===== config.mk =====
export PLATFORM = asap7
export DESIGN_NAME = cordic_iter_seq
export DESIGN_NICKNAME = d
export VERILOG_FILES = /design/src/rtl/cordic_seq_pkg.sv /design/src/rtl/cordic_rep_point.sv /design/src/rtl/cordic_iter_seq.sv
export SDC_FILE = /design/constraint.sdc
export NUM_CORES = 1
export LEC_CHECK = 0
export BUFFER_PORTS_ARGS = -buffer_cell BUFx4_ASAP7_75t_R
export CORE_MARGIN = 1.5
export CORE_UTILIZATION = 46
export CORNER = BC
export DETAILED_ROUTE_END_ITERATION = 8
export HOLD_SLACK_MARGIN = 3.0
export PLACE_DENSITY = 0.64
export SLEW_MARGIN = 10
export SYNTH_ARGS = -nofsm -noshare
export SYNTH_HDL_FRONTEND = slang
export SYNTH_SLANG_ARGS = --single-unit

===== constraint.sdc =====
# times in ps, capacitances in fF
create_clock -name clk_i -period 400 [get_ports clk_i]
set_clock_uncertainty 10 [all_clocks]
set_input_delay 20 -clock clk_i [delete_from_list [all_inputs] [get_ports clk_i]]
set_output_delay 20 -clock clk_i [all_outputs]
set_load 2 [all_outputs]

===== src/rtl/cordic_seq_pkg.sv =====
// cordic_seq_pkg: shared encodings and the repeat-index recurrence for the CORDIC sequencer.
package cordic_seq_pkg;
    localparam logic [0:0] ST_IDLE = 1'b0;
    localparam logic [0:0] ST_RUN = 1'b1;
    localparam logic MODE_CIRC = 1'b0;
    localparam logic MODE_HYP = 1'b1;
    localparam int FIRST_REP = 4;

    function automatic int unsigned next_rep_f(input int unsigned k);
        return 3 * k + 1;
    endfunction
endpackage


===== src/rtl/cordic_rep_point.sv =====
// cordic_rep_point: tracks the next hyperbolic repeat index and whether the current step is its second pass.
module cordic_rep_point
    import cordic_seq_pkg::*;
#(
    parameter int IDX_W = 5
) (
    input  logic             clk_i,
    input  logic             reset_i,
    input  logic             init_i,
    input  logic             adv_i,
    input  logic             hyp_i,
    input  logic [IDX_W-1:0] idx_i,
    output logic             hit_o,
    output logic             rep_o
);
    // Two spare bits keep 3k+1 from wrapping back into the index range.
    localparam int NR_W = IDX_W + 2;

    logic [NR_W-1:0] nr_q, nr_d;
    logic            rep_q, rep_d;

    always_comb begin
        hit_o = ({2'b00, idx_i} == nr_q) && !rep_q;
        rep_d = init_i ? 1'b0 : (adv_i && hyp_i) ? hit_o : rep_q;
        nr_d = init_i ? NR_W'(FIRST_REP)
             : (adv_i && hyp_i && rep_q) ? NR_W'(next_rep_f(32'(nr_q))) : nr_q;
    end

    always_ff @(posedge clk_i) begin
        if (reset_i) begin
            nr_q <= NR_W'(FIRST_REP);
            rep_q <= 1'b0;
        end else begin
            nr_q <= nr_d;
            rep_q <= rep_d;
        end
    end

    assign rep_o = rep_q;
endmodule


===== src/rtl/cordic_iter_seq.sv =====
// cordic_iter_seq: issues CORDIC shift indices with start/busy/done handshake and adv-driven stepping.
module cordic_iter_seq
    import cordic_seq_pkg::*;
#(
    parameter int IDX_W = 5,
    parameter int MAX_IDX = 16,
    parameter int CNT_W = 6
) (
    input  logic             clk_i,
    input  logic             reset_i,
    input  logic             start_i,
    input  logic             mode_i,
    input  logic             adv_i,
    output logic [IDX_W-1:0] idx_o,
    output logic             step_valid_o,
    output logic             first_o,
    output logic             last_o,
    output logic             rep_o,
    output logic [CNT_W-1:0] step_cnt_o,
    output logic             busy_o,
    output logic             done_o
);
    localparam logic [IDX_W-1:0] MAX_L = IDX_W'(MAX_IDX);

    logic [0:0]       state_q, state_d;
    logic             mode_q, mode_d;
    logic [IDX_W-1:0] idx_q, idx_d;
    logic [CNT_W-1:0] cnt_q, cnt_d;
    logic             first_q, first_d;
    logic             done_q, done_d;
    logic             accept, step, hit, hyp_hit, last;

    cordic_rep_point #(.IDX_W(IDX_W)) u_rep (
        .clk_i   (clk_i),
        .reset_i (reset_i),
        .init_i  (accept),
        .adv_i   (step && !last),
        .hyp_i   (mode_q == MODE_HYP),
        .idx_i   (idx_q),
        .hit_o   (hit),
        .rep_o   (rep_o)
    );

    always_comb begin
        accept = (state_q == ST_IDLE) && start_i;
        step = (state_q == ST_RUN) && adv_i;
        hyp_hit = (mode_q == MODE_HYP) && hit;
        last = (state_q == ST_RUN) && (idx_q == MAX_L) && !hyp_hit;
        state_d = accept ? ST_RUN : (step && last) ? ST_IDLE : state_q;
        mode_d = accept ? mode_i : mode_q;
        idx_d = accept ? IDX_W'(mode_i == MODE_HYP) : (step && !last && !hyp_hit) ? idx_q + 1'b1 : idx_q;
        cnt_d = accept ? '0 : (step && !last) ? cnt_q + 1'b1 : cnt_q;
        first_d = accept ? 1'b1 : step ? 1'b0 : first_q;
        done_d = step && last;
    end

    always_ff @(posedge clk_i) begin
        if (reset_i) begin
            state_q <= ST_IDLE;
            mode_q <= MODE_CIRC;
            idx_q <= '0;
            cnt_q <= '0;
            first_q <= 1'b0;
            done_q <= 1'b0;
        end else begin
            state_q <= state_d;
            mode_q <= mode_d;
            idx_q <= idx_d;
            cnt_q <= cnt_d;
            first_q <= first_d;
            done_q <= done_d;
        end
    end

    assign idx_o = idx_q;
    assign step_valid_o = (state_q == ST_RUN);
    assign busy_o = (state_q == ST_RUN);
    assign first_o = first_q;
    assign last_o = last;
    assign step_cnt_o = cnt_q;
    assign done_o = done_q;
endmodule


==> flow_metrics.env, run 1 <==
export IMPL_status="finished, final reports clean"
export IMPL_cts_buffers_inserted=3
export IMPL_grt_max_degree=15
export IMPL_diodes=0
export IMPL_clock_sinks=22
export IMPL_synthesis_nets=148
export IMPL_worst_pin_slew_ps=67.0
export IMPL_die_x_um=9.17
export IMPL_hold_path_endpoint="first_o"
export IMPL_ios=22
export IMPL_wire_per_inst_um=1.56
export IMPL_port_buffers=21
export IMPL_setup_ws_ps=134
export IMPL_seq_area_frac_synth_pct=36.7
export IMPL_area_growth_pct=21.3
export IMPL_grt_pass1_vias=1189
export IMPL_rrSetupSlack_ps=169
export IMPL_routed_wl_um=333
export IMPL_power_density_nw_per_um2=6780
export IMPL_hold_violations=0
export IMPL_clockBufferDepth=2
export IMPL_hold_depth=4
export IMPL_fin_crit_sh_pct=66.6
export IMPL_end_kind="output port"
export IMPL_path_class="register to output port"
export IMPL_required_ps=370
export IMPL_initial_utilization_pct=48.3
export IMPL_critPathArrivalTime_ps=236
export IMPL_synth_top_cell_area_share_pct=36.7
export IMPL_stdcell_count=213
export IMPL_cap_violations=0
export IMPL_syn_area_per_cell_um2=0.122
export IMPL_viasPerCell=6.26
export IMPL_overflow=0
export IMPL_synth_top_flop_cell="DFFHQNx1"
export IMPL_fin_hold_ws_ps=7.51
export IMPL_clock_latency_ps=37
export IMPL_setup_tns_ps=0
export IMPL_worstPathMaxFanout=10
export IMPL_relSlewSlack_pct=79.0
export IMPL_r2r_start="u_rep.nr_q[3]"
export IMPL_dpl_hpwl_um=254
export IMPL_die_area_um2=84.0
export IMPL_leakage_nw=13.8
export IMPL_cts_max_level=1
export IMPL_cts_setup_buffers=0
export IMPL_drc_errors=0
export IMPL_coreArea_um2=36.2
export IMPL_reg2reg_depth=6
export IMPL_setup_viol=0
export IMPL_firstDrtPassIters=2
export IMPL_synth_distinct_cells=27
export IMPL_num_rows=22
export IMPL_grt_total_usage_pct=4.94
export IMPL_synth_top_cell_by_area="DFFHQNx1"
export IMPL_antenna_left=0
export IMPL_fillerInstances=193
export IMPL_placed_cells=205
export IMPL_vdd_drop_max_mv=1.68
export IMPL_async_flop_share_pct=0
export IMPL_cts_root_buf="BUFx2"
export IMPL_synth_seq_cells=22
export IMPL_synth_area_top_cells="DFFHQNx1, INVx1, OR3x1, OA21x2, AND2x2"
export IMPL_gp_congestion=0.501
export IMPL_drt_iter0_drc=17
export IMPL_finalMaxSlewViolations=0
export IMPL_holdCritStartpoint="reset_i"
export IMPL_timing_fmax_ghz=3.75
export IMPL_vias=1334
export IMPL_syn_cell_area_um2=17.5
export IMPL_yosysWarnings=1
export IMPL_start_kind="register"
export IMPL_drive_gt1_share_pct=37.3
export IMPL_nNetsFinal=175
export IMPL_r2r_end="step_cnt_o[1]"
export IMPL_hp_class="input pin to register"
export IMPL_dieHeight_um=9.17
export IMPL_grt_pass1_wl_um=541
export IMPL_clk_pin_slew_ps=31
export IMPL_period_needed_ps=266
export IMPL_grt_setup_unrepaired="false"
export IMPL_dpl_worst_slack_ps=172
export IMPL_cts_tree="built"
export IMPL_netlist_instances=143
[state kept, by name, indices dropped and copies added, names as in the netlist]
name	count
busy_o	1
done_o	1
first_o	1
idx_o	5
mode_q	1
step_cnt_o	6
u_rep.nr_q	6
u_rep.rep_o	1
[cells in the mapped netlist, drive strengths merged, types with 4 or more instances]
library cell,number
AO21,8
NOR2,5
AND2,8
XOR2,4
XNOR2,4
OA21,7
OA211,6
OAI21,6
OR3,10
AND4,5
NAND2,8
AND3,10
DFFHQN,22
INV,25
[per-layer routing]
metal	routed length [um]	part of all wire, %	track usage [%]
M2	143	43	12.0
M7	0	0	0
M3	145	44	8.26
M4	34	10	2.14
M5	10	3.0	1.87
M6	0	0	0
[placed cells by master, fill, tap and decap left out, drive strengths merged, types with 5 or more instances in the layout]
master,n
BUF,28
INV,26
DFFHQN,22
OR3,10
AND3,10
AND2,8
NAND2,8
AO21,8
OA21,7
OAI21,6
OA211,6
AND4,5
NOR2,5
[final cells by class]
| cell class | instances | area [um^2] | area share (%) |
|---|---|---|---|
| clock buffer | 3 | 0.219 | 1.03 |
| timing repair buffer | 25 | 2.43 | 11.5 |
| tap | 44 | 1.28 | 6.05 |
| clock inverter | 1 | 0.0729 | 0.344 |
| multi-input combinational | 93 | 9.65 | 45.5 |
| sequential | 22 | 6.42 | 30.2 |
| inverter | 25 | 1.14 | 5.36 |
[logic make-up after synthesis]
family	share of synthesized area [%]
and+or+nand+nor	30.0
xor gates and xnor gates	7.42
DFF	36.7
AOI/OAI and AO/OA	17.8
buffers and inverters	8.17
[critical path, cell delays in order (launching register included)]
cell and delay (ps):
DFFHQNx1 55, XOR2x2 27, OR5x2 46, OAI21x1 36, INVx4 11, BUFx4 22
[metrics by stage]
| step | util (%) | power (mW) | area, um^2 |
|---|---|---|---|
| after global routing | 58.5 | 0.148 | 21.2 |
| after CTS | 58.5 | 0.145 | 21.2 |
| final | 58.5 | 0.144 | 21.2 |
| after detailed placement | 56.9 | 0.107 | 20.6 |
| after floorplan | - | 0.101 | 17.5 |
| after global placement | 56.9 | 0.107 | 20.6 |
[how the worst max path moves through the flow]
stage	startpoint	to	slack [ps]
detailed placement	u_rep.nr_q[3]	step_cnt_o[1]	172
floorplan	idx_o[0]	step_cnt_o[1]	180
finish	idx_o[0]	last_o	134
global placement	u_rep.nr_q[3]	step_cnt_o[1]	174
CTS	idx_o[0]	last_o	133
global route	idx_o[0]	last_o	125
[timing repair]
| action | CTS | global route |
|---|---|---|
| hold endpoints to repair | 6 | 0 |
| gates resized for setup | 0 | 0 |
| hold buffers | 4 | 0 |
[power breakdown]
part | switching (mW) | total (mW) | leakage (nW) | internal (mW)
clock network | 0.0278 | 0.0395 | 0.179 | 0.0117
logic | 0.00899 | 0.0183 | 10.0 | 0.00927
registers | 0.00191 | 0.0860 | 3.57 | 0.0841
(Power assumes the default switching activity.)
==> inputs of run 2 (changes only) <==
Settings changed: PLACE_DENSITY 0.64 to 0.67.
Clock period 400 ps to 238 ps, I/O delays scaled along.
==> run 2 against run 1 <==
Sequential power is 66% higher. Clock power is 64% higher. Power is 69% higher. Non-clock buffer count is 10 higher. Final cell count is 4.7% higher. Die area stayed put. Utilization is 2.3 points higher. Sequential share of layout area is 1.1 points lower. Critical path type unchanged. Highest routed layer unchanged.
==> flow_metrics.env, run 2 (same netlist as run 1, synthesis figures left out) <==
export IMPL_status="finished, final reports clean"
export IMPL_final_cell_mix="INVx1, DFFHQNx1, BUFx4"
export IMPL_critPathArrivalTime_ps=209
export IMPL_ios=22
export IMPL_gp_congestion=0.523
export IMPL_grt_setup_unrepaired="false"
export IMPL_fin_crit_sh_pct=97.1
export IMPL_worstPathMaxFanout=5
export IMPL_drc_errors=0
export IMPL_routed_wl_um=345
export IMPL_finalMaxSlewViolations=0
export IMPL_stdcell_count=223
export IMPL_diodes=0
export IMPL_clock_latency_ps=36
export IMPL_hp_class="input pin to register"
export IMPL_area_growth_pct=26.1
export IMPL_die_x_um=9.17
export IMPL_overflow=0
export IMPL_clk_pin_slew_ps=29
export IMPL_viasPerCell=6.12
export IMPL_period_needed_ps=231
export IMPL_clockBufferDepth=2
export IMPL_cap_violations=0
export IMPL_vias=1364
export IMPL_cts_max_level=1
export IMPL_grt_pass1_wl_um=601
export IMPL_cts_buffers_inserted=3
export IMPL_drt_iter0_drc=9
export IMPL_fin_hold_ws_ps=5.03
export IMPL_relSlewSlack_pct=82.0
export IMPL_port_buffers=21
export IMPL_grt_pass1_vias=1331
export IMPL_hold_violations=0
export IMPL_grt_total_usage_pct=5.39
export IMPL_cts_root_buf="BUFx2"
export IMPL_initial_utilization_pct=48.3
export IMPL_drive_gt1_share_pct=41.3
export IMPL_final_common_cell="INVx1"
export IMPL_timing_fmax_ghz=4.33
export IMPL_antenna_left=0
export IMPL_coreArea_um2=36.2
export IMPL_start_kind="register"
export IMPL_rrSetupSlack_ps=20
export IMPL_firstDrtPassIters=3
export IMPL_wire_per_inst_um=1.55
export IMPL_power_density_nw_per_um2=11000
export IMPL_setup_tns_ps=0
export IMPL_vdd_drop_max_mv=3.10
export IMPL_grt_max_degree=15
export IMPL_dpl_hpwl_um=269
export IMPL_required_ps=216
export IMPL_nNetsFinal=185
export IMPL_path_class="register to output port"
export IMPL_placed_cells=211
export IMPL_setup_viol=0
export IMPL_end_kind="output port"
export IMPL_clock_sinks=22
export IMPL_fin_util_pct=60.9
export IMPL_num_rows=22
export IMPL_worst_pin_slew_ps=57.5
export IMPL_cts_tree="built"
export IMPL_die_area_um2=84.0
export IMPL_leakage_nw=14.9
export IMPL_dieHeight_um=9.17
run 2: cell types whose count changed in the layout (fill, tap and decap cells not counted):
cell and change:
BUFx2 +3, DFFHQNx1 -1, BUFx3 +7, DFFHQNx2 +1
run 2: layer usage:
layer	global-route usage [%]	vias up	routed length [um]
M2	12.5	718	148
M3	9.75	67	154
M4	2.09	18	30
M7	0	-	0
M6	0	0	0
M1	-	561	-
M5	1.92	0	11
run 2: final timing paths:
kind / from / endpoint / cells after the start
setup / recovery: idx_o[3] / last_o / 5
setup reg to reg: idx_o[3] / step_cnt_o[0] / 6
hold reg to reg: step_cnt_o[1] / step_cnt_o[1] / 1
hold / removal: reset_i / step_cnt_o[4] / 4
run 2: per-stage QoR:
stage               total power [mW]  setup WS [ps]  instance area (um^2)
finish                         0.243           6.80                  22.1
global route                   0.250          0.414                  22.1
CTS                            0.244           5.43                  22.0
detailed placement             0.181           15.6                  21.2
global placement               0.181           17.4                  21.2
floorplan                      0.170           18.3                  17.5
run 2: area by class of cell:
cell class / count / area, um^2
Fill cell: 190 / 14.2
Clock inverter: 1 / 0.0729
Inverter: 25 / 1.14
Timing Repair Buffer: 35 / 3.27
Sequential cell: 22 / 6.43
Clock buffer: 3 / 0.219
Tap cell: 44 / 1.28
Multi-Input combinational cell: 93 / 9.65
run 2: critical path, cell delays in order (launching register included):
cell	delay, ps
DFFHQNx2	55
XOR2x1	22
OR5x2	46
OAI21x1	20
INVx4	8
BUFx4	20
run 2: timing repair:
| item | CTS | global route |
|---|---|---|
| gates resized for setup | 0 | 1 |
| setup buffers | 1 | 0 |
| endpoints found under the setup margin | 1 | 1 |
| hold endpoints to repair | 7 | 0 |
| pin swaps | 1 | 0 |
| cloned | 0 | 0 |
| hold buffers | 7 | 0 |
run 2: power by group:
group          internal, mW  switching [mW]
Sequential            0.141         0.00210
Combinational        0.0177          0.0168
Clock                0.0197          0.0450
Total                 0.179          0.0638
==> inputs of run 3 (changes only) <==
Settings changed: BUFFER_PORTS_ARGS -buffer_cell BUFx4_ASAP7_75t_R to -buffer_cell BUFx2_ASAP7_75t_R.
==> run 3 against run 2 <==
Sequential share of layout area grew 0.23 points. Global-route usage decreased by 0.24 points. Power shrank 0.28%. Non-clock buffer count is 5 higher. Flip-flop and latch count unchanged. First-iteration DRC count rose by 67%. Critical endpoint unchanged. Largest cell class unchanged. Highest routed layer unchanged.
==> flow_metrics.env, run 3 (same netlist as run 1, synthesis figures left out) <==
export IMPL_start_kind="register"
export IMPL_period_needed_ps=221
export IMPL_port_buffers=21
export IMPL_cap_violations=0
export IMPL_clock_latency_ps=36
export IMPL_nNetsFinal=190
export IMPL_ios=22
export IMPL_firstDrtPassIters=3
export IMPL_final_cell_mix="BUFx2, INVx1, DFFHQNx1"
export IMPL_initial_utilization_pct=48.3
export IMPL_overflow=0
export IMPL_final_common_cell="BUFx2"
export IMPL_end_kind="output port"
export IMPL_grt_pass1_vias=1315
export IMPL_finalMaxSlewViolations=0
export IMPL_antenna_left=0
export IMPL_clockBufferDepth=2
export IMPL_grt_pass1_wl_um=580
export IMPL_grt_setup_unrepaired="false"
export IMPL_drive_gt1_share_pct=42.4
export IMPL_area_growth_pct=24.8
export IMPL_worst_pin_slew_ps=55.0
export IMPL_relSlewSlack_pct=82.8
export IMPL_critPathArrivalTime_ps=199
export IMPL_wire_per_inst_um=1.52
export IMPL_setup_viol=0
export IMPL_status="finished, final reports clean"
export IMPL_slowest_delay_ps=49
export IMPL_drt_iter0_drc=15
export IMPL_routed_wl_um=346
export IMPL_path_class="register to output port"
export IMPL_setup_tns_ps=0
export IMPL_drc_errors=0
export IMPL_cts_tree="built"
export IMPL_power_density_nw_per_um2=11100
export IMPL_clk_pin_slew_ps=29
export IMPL_dieHeight_um=9.17
export IMPL_clock_sinks=22
export IMPL_die_x_um=9.17
export IMPL_ctsResizeCount=0
export IMPL_viasPerCell=6.11
export IMPL_timing_fmax_ghz=4.53
export IMPL_fin_util_pct=60.3
export IMPL_cp_slowest_cell="DFFHQNx1"
export IMPL_cts_root_buf="BUFx2"
export IMPL_cts_max_level=1
export IMPL_dpl_hpwl_um=271
export IMPL_required_ps=216
export IMPL_path_cells="XOR2x2 -> OR5x2 -> OAI21x1 -> INVx4 -> BUFx2"
export IMPL_hold_violations=0
export IMPL_diodes=0
export IMPL_coreArea_um2=36.2
export IMPL_fin_hold_ws_ps=4.79
export IMPL_cp_num_buf_inv=2
export IMPL_grt_max_degree=15
export IMPL_vdd_drop_max_mv=3.41
export IMPL_grt_total_usage_pct=5.15
export IMPL_worstPathMaxFanout=5
export IMPL_gp_congestion=0.545
export IMPL_cts_buffers_inserted=3
export IMPL_die_area_um2=84.0
export IMPL_hp_class="input pin to register"
export IMPL_fin_crit_sh_pct=92.8
export IMPL_num_rows=22
export IMPL_vias=1393
export IMPL_cp_top_family="flip-flops"
export IMPL_leakage_nw=14.6
run 3: cell count changes in the layout (fill, tap and decap cells not counted), sizes merged:
| cell | before | now |
|---|---|---|
| BUF | 38 | 43 |
run 3: metal layers:
layer  global-route usage, %  vias to the layer above  wire, um
M5                      1.53                        0        10
M1                         -                      570         -
M2                      11.7                      741       144
M7                         0                        -         0
M6                         0                        0         0
M3                      9.50                       67       158
M4                      2.38                       15        32
run 3: worst paths after layout:
path	end	slack [ps]	cells past startpoint	startpoint
worst min-delay path	busy_o	5	4	start_i
worst max register to register	step_cnt_o[5]	27	6	idx_o[2]
worst min register to register	step_cnt_o[1]	34	1	step_cnt_o[1]
worst max-delay path	last_o	17	5	idx_o[2]
run 3: what timing repair did:
item	4_1_cts	5_1_grt
hold endpoints to repair	8	0
setup endpoints to repair	1	0
setup buffers	1	0
hold buffers	9	0
run 3: where the power goes:
| group | internal (mW) | switching [mW] | total (mW) |
|---|---|---|---|
| logic | 0.0165 | 0.0174 | 0.0338 |
| registers | 0.141 | 0.00198 | 0.143 |
| clock network | 0.0197 | 0.0451 | 0.0648 |
| total | 0.177 | 0.0644 | 0.242 |
run 3: worst min-delay path, cell delays in order:
cell    delay [ps]
BUFx2           11
BUFx2           15
OA21x2          17
OA21x2          11
run 3: final cells by class:
| type | count | area [um^2] |
|---|---|---|
| Clock inverter | 1 | 0.0729 |
| Clock buffer | 3 | 0.219 |
| Multi-Input combinational cell | 93 | 9.65 |
| Sequential cell | 22 | 6.42 |
| Fill cell | 211 | 14.4 |
| Tap cell | 44 | 1.28 |
| Inverter | 25 | 1.14 |
| Timing Repair Buffer | 40 | 3.06 |
run 3: metrics by stage:
step	setup slack, ps	area, um^2	std cells	power (mW)
after floorplan	18.3	17.5	143	0.170
after global placement	25.2	20.8	214	0.179
after detailed placement	22.3	20.8	214	0.179
after CTS	16.7	21.8	228	0.243
after global routing	10.2	21.8	228	0.248
final	17.2	21.8	228	0.242
